## src/rtl/mcu_regfile_pkg.sv

```systemverilog
// mcu_defines: shared core constants for the integer register file.
//   XLEN        - data width
//   RFIDX_WIDTH - register index width
//   RF_NUM      - architectural register count (x0 hardwired to zero)
//   X0_IDX      - index of the zero register
package mcu_defines;
   localparam int XLEN        = 32;
   localparam int RFIDX_WIDTH = 5;
   localparam int RF_NUM      = 32;

   localparam logic [RFIDX_WIDTH-1:0] X0_IDX = '0;

   typedef logic [XLEN-1:0]        xdat_t;
   typedef logic [RFIDX_WIDTH-1:0] rfidx_t;
endpackage

```

## src/rtl/mcu_regfile_scobd.sv

```systemverilog
// mcu_rf_scobd: per-register busy scoreboard.
//   clk, rst      - core clock, synchronous active-high reset
//   set_ena/idx   - dispatch of a multi-cycle producer marks rd busy
//   clr_ena/idx   - write-back clears rd
//   flush         - commit flush clears every busy bit
//   rs1/rs2/rd_idx in, rs1/rs2/rd_busy out - lookups, hidden by a
//                   same-cycle write-back to the same index
import mcu_defines::*;

module mcu_rf_scobd (
   input  logic   clk,
   input  logic   rst,
   input  logic   set_ena,
   input  rfidx_t set_idx,
   input  logic   clr_ena,
   input  rfidx_t clr_idx,
   input  logic   flush,
   input  rfidx_t rs1_idx,
   input  rfidx_t rs2_idx,
   input  rfidx_t rd_idx,
   output logic   rs1_busy,
   output logic   rs2_busy,
   output logic   rd_busy
);

   logic [RF_NUM-1:0] busy;
   logic [RF_NUM-1:0] busy_nxt;

   // Clear first, then set: a new producer dispatched in the same cycle as
   // the old producer's write-back owns rd, so the set must win.
   always_comb begin
      busy_nxt = busy;
      if (clr_ena && (clr_idx != X0_IDX))
         busy_nxt[clr_idx] = 1'b0;
      if (set_ena && (set_idx != X0_IDX))
         busy_nxt[set_idx] = 1'b1;
      busy_nxt[X0_IDX] = 1'b0;
   end

   always_ff @(posedge clk) begin
      if (rst)
         busy <= '0;
      else if (flush)
         busy <= '0;
      else
         busy <= busy_nxt;
   end

   // The write-back in flight is bypassed to the read ports, so its target
   // is no longer a hazard this cycle.
   always_comb begin
      rs1_busy = busy[rs1_idx] & ~(clr_ena & (clr_idx == rs1_idx));
      rs2_busy = busy[rs2_idx] & ~(clr_ena & (clr_idx == rs2_idx));
      rd_busy  = busy[rd_idx]  & ~(clr_ena & (clr_idx == rd_idx));
   end

endmodule

```

## src/rtl/mcu_regfile.sv

```systemverilog
// mcu_regfile: integer register file with write-back bypass and busy
// scoreboard.
//   clk, rst                       - core clock, sync active-high reset
//   wbck_o_rf_ena/wdat/rdidx       - write port from write-back
//   rf_rs1_idx/rf_rs2_idx in       - read port indices
//   rf_rs1_dat/rf_rs2_dat out      - combinational read data (bypassed)
//   disp_set_ena/disp_set_idx      - multi-cycle producer dispatched
//   disp_rd_idx                    - rd of decoding instruction (WAW check)
//   cmt_flush                      - clears the scoreboard
//   rf_rs1_busy/rs2_busy/rd_busy   - pending-write indications
//   rf_x1_dat                      - raw x1 tap for the IFU, no bypass
import mcu_defines::*;

module mcu_regfile (
   input  logic   clk,
   input  logic   rst,
   input  logic   wbck_o_rf_ena,
   input  xdat_t  wbck_o_rf_wdat,
   input  rfidx_t wbck_o_rf_rdidx,
   input  rfidx_t rf_rs1_idx,
   input  rfidx_t rf_rs2_idx,
   output xdat_t  rf_rs1_dat,
   output xdat_t  rf_rs2_dat,
   input  logic   disp_set_ena,
   input  rfidx_t disp_set_idx,
   input  rfidx_t disp_rd_idx,
   input  logic   cmt_flush,
   output logic   rf_rs1_busy,
   output logic   rf_rs2_busy,
   output logic   rf_rd_busy,
   output xdat_t  rf_x1_dat
);

   xdat_t rf_mem [RF_NUM];

   // Entry 0 is held at zero so the array can be indexed directly; it
   // reduces to a constant.
   always_ff @(posedge clk) begin
      for (int i = 0; i < RF_NUM; i++) begin
         if (rst || (i == int'(X0_IDX)))
            rf_mem[i] <= '0;
         else if (wbck_o_rf_ena && (wbck_o_rf_rdidx == rfidx_t'(i)))
            rf_mem[i] <= wbck_o_rf_wdat;
      end
   end

   function automatic xdat_t rd_port(input rfidx_t idx);
      if (idx == X0_IDX)
         return '0;
      else if (wbck_o_rf_ena && (wbck_o_rf_rdidx == idx))
         return wbck_o_rf_wdat;
      else
         return rf_mem[idx];
   endfunction

   always_comb begin
      rf_rs1_dat = rd_port(rf_rs1_idx);
      rf_rs2_dat = rd_port(rf_rs2_idx);
      rf_x1_dat  = rf_mem[1];
   end

   mcu_rf_scobd u_scobd (
      .clk      (clk),
      .rst      (rst),
      .set_ena  (disp_set_ena),
      .set_idx  (disp_set_idx),
      .clr_ena  (wbck_o_rf_ena),
      .clr_idx  (wbck_o_rf_rdidx),
      .flush    (cmt_flush),
      .rs1_idx  (rf_rs1_idx),
      .rs2_idx  (rf_rs2_idx),
      .rd_idx   (disp_rd_idx),
      .rs1_busy (rf_rs1_busy),
      .rs2_busy (rf_rs2_busy),
      .rd_busy  (rf_rd_busy)
   );

endmodule

```

## config.mk

```make
export PLATFORM = asap7
export DESIGN_NAME = mcu_regfile
export DESIGN_NICKNAME = d
export VERILOG_FILES = /design/src/rtl/mcu_regfile_pkg.sv /design/src/rtl/mcu_regfile_scobd.sv /design/src/rtl/mcu_regfile.sv
export SDC_FILE = /design/constraint.sdc
export NUM_CORES = 2
export LEC_CHECK = 0
export BUFFER_PORTS_ARGS = -buffer_cell BUFx2_ASAP7_75t_R
export CAP_MARGIN = 20
export CORE_MARGIN = 1.2
export CORE_UTILIZATION = 63
export CORNER = TC
export DETAILED_ROUTE_END_ITERATION = 6
export HOLD_SLACK_MARGIN = 6.0
export PLACE_DENSITY = 0.79
export SYNTH_ARGS = -nofsm -noshare
export SYNTH_HDL_FRONTEND = slang
export SYNTH_SLANG_ARGS = --single-unit
```

## constraint.sdc

```tcl
# times in ps, capacitances in fF
create_clock -name clk -period 705 [get_ports clk]
set_input_delay 211.5 -clock clk [delete_from_list [all_inputs] [get_ports clk]]
set_output_delay 211.5 -clock clk [all_outputs]
set_load 0.5 [all_outputs]
```

==> results.cfg <==
[outcome]
outcome = complete, but fails checks
violations = negative setup slack

[setup_path]
reg2reg_depth = 3
critical_path.max_fanout = 40
crit_path_start_kind = input pin
endpoint_kind = output port
required_ps = 494
worstSetupPathType = in -> out
cp.arrival_ps = 512

[layout]
final_common_cell = OA211x2
layout-drive-gt1-share_pct = 42.43
syn_to_final_growth_pct = 6.043
layout_common_cells = OA211x2, NAND2x1, DFFHQNx1, AO21x1, INVx1
regArea_um2 = 298.3
multiInputGateArea_um2 = 518.8
final_area_um2 = 969.6
antenna_cells = 0
final_nets = 7574
stdcell_count = 7909
nFillCells = 7407
utilization_pct = 67.47

[drt]
drc = 0
detail-route-antenna-nets = 0
drtIter0Drc = 2807
wl_m4_um = 6953
viasPerCell = 10.18
wl_per_cell_um = 3.965
via_count = 80520
drt_pass1_iterations = 6
routed_wl_um = 31360
wirelength_m2_um = 8178
m3_length_um = 14340

[die]
rows = 140
die_width_um = 40.50
core_area_um2 = 1437
io_pins = 161
die-area_um2 = 1640
die_h_um = 40.50
initial_core_util_pct = 63.63

[worst_hold_path]
min_path_type = reg -> reg
hold_depth = 2

[clock_network]
clk_latency_ps = 117
cts_buffers = 57
cts_sinks = 1023
cts_hold_buf = 0
cts_tree = done
clk_pin_slew_worst_paths_ps = 17
cts_buffer_depth = 3
htree_levels = 2
cts_root_buffer = BUFx8

[timing]
hold_viol_final = 0
hold_slack_ps = 85.15
fin_setup_tns_ps = -385.7
fin_crit_ps = 723.7
finalClockSkew_ps = 0
relSlewSlack_pct = 15.81
fin_crit_sh_pct = 102.7
rsz0062_at_grt = true
worst_pin_slew_ps = 269.4
fmax_ghz = 1.382
finalWorstSetupSlack_ps = -18.69
setup-violations-final = 57
drv_slew = 0

[grt]
overflow = 0
top_usage_layer = M2
grt_first_pass_wirelength_um = 43200
grtUsagem2_pct = 46.29
grt_pass1_vias = 66530
grt_use_m3_pct = 41.88
grt_use_total_pct = 21.49
grt_max_degree = 125
use_m4_pct = 9.924

[synth]
yosysWarnings = 1
synth_area_um2 = 914.3
synth_flop_cell = DFFHQNx1
synth.avg_cell_area_um2 = 0.1200
ys_seq_area_share_pct = 32.63
syn_inst = 7619
ys_ff_latch = 1023
async_reset_ff_share_pct = 0
syn_nets = 7681
synth_cell_type_count = 43

[power_and_ir_drop]
power.leakage_nw = 968.6
p_total_mw = 3.914
peakVddDrop_uv = 4868
power_density_nw_per_um2 = 4037

[placed_design]
dp_slack_ps = -31.75
place.gp.congestion = 0.6542
hpwl_um = 20350
post-place-cells = 7738
port_buffers = 160
place_area_um2 = 922.6

[flow_run]
cap_violations = 0
==> metal layers <==
metal | share of wire [%] | vias to the layer above
M1 | - | 26890
M2 | 26 | 42610
M3 | 46 | 9614
M4 | 22 | 1304
M5 | 5.4 | 97
M6 | 0.37 | 10
M7 | 0.18 | -
==> power breakdown <==
| group | internal (mW) | leakage, nW | switching [mW] |
|---|---|---|---|
| Sequential | 1.75 | 224 | 0.0176 |
| Combinational | 0.329 | 704 | 0.401 |
| Clock | 0.755 | 40.5 | 0.662 |
==> final timing paths <==
path	slack (ps)	end	startpoint
setup / recovery	-19	rf_rs1_dat[22]	rf_rs1_idx[1]
hold / removal	85	u_scobd.busy[27]	u_scobd.busy[27]
setup reg to reg	548	rf_mem[1][5]	rf_mem[1][5]
hold reg to reg	85	u_scobd.busy[27]	u_scobd.busy[27]
==> cell families (layout without fill, tap and decap cells) <==
family                 count (synthesis)  after routing  synth area share, %
buffers and inverters               1527           1465                10.77
AO/OA/AOI/OAI                       3115           3115                37.61
AND/OR/NAND/NOR                     1946           1947                18.86
flip-flops                          1023           1023                32.63
XOR/XNOR                               8              8               0.1403
==> final cells by class <==
type | count | share of cell area, %
clock buffer | 90 | 2.556
clock inverter | 15 | 0.2210
inverter | 625 | 2.874
multi-input combinational | 5070 | 53.51
sequential | 1023 | 30.77
tap | 351 | 1.056
timing repair buffer | 735 | 9.018
==> sequential cells by signal (all words and copies together) (netlist names) <==
| signal | cells |
|---|---|
| rf_mem | 992 |
| u_scobd.busy | 31 |
==> worst max-delay path: stages <==
cell     delay [ps]
BUFx12f          17
BUFx16f          32
BUFx3            34
OA211x2          31
OR3x1            29
OA211x2          41
AO21x1           24
AO32x1           37
BUFx2            24
==> what timing repair did <==
action                                  in CTS  in global routing
pin swaps                                   38                 43
gates cloned                                19                  7
gates resized for setup                    179                109
endpoints found under the hold margin        0                  0
endpoints found under the setup margin      66                 63
setup buffers                               26                 15
==> Yosys cell counts (4+ instances only) <==
master	number	area share, %
BUFx3	93	0.89
AO32x1	30	0.38
AOI211x1	23	0.44
AND5x1	4	0.051
AND3x1	60	0.57
BUFx6f	21	0.33
BUFx4f	22	0.28
DFFHQNx1	1023	33
NAND2x1	1246	12
AND4x1	9	0.10
AOI22x1	53	0.85
AO22x1	7	0.10
AOI221x1	15	0.33
OR4x1	94	1.0
AOI21x1	7	0.089
OAI21x1	20	0.26
NOR2x1	74	0.71
INVx1	619	3.0
AO21x1	875	8.4
INVx2	4	0.026
BUFx2	758	6.0
XNOR2x2	6	0.11
AO221x1	19	0.30
OA21x2	161	1.8
AND2x2	227	2.2
OR3x1	193	1.8
OA33x2	6	0.096
OR2x2	29	0.28
NAND2x2	5	0.080
OA31x2	30	0.72
BUFx12f	7	0.20
OA211x2	1860	24
Power figures use the tool's default switching activity.
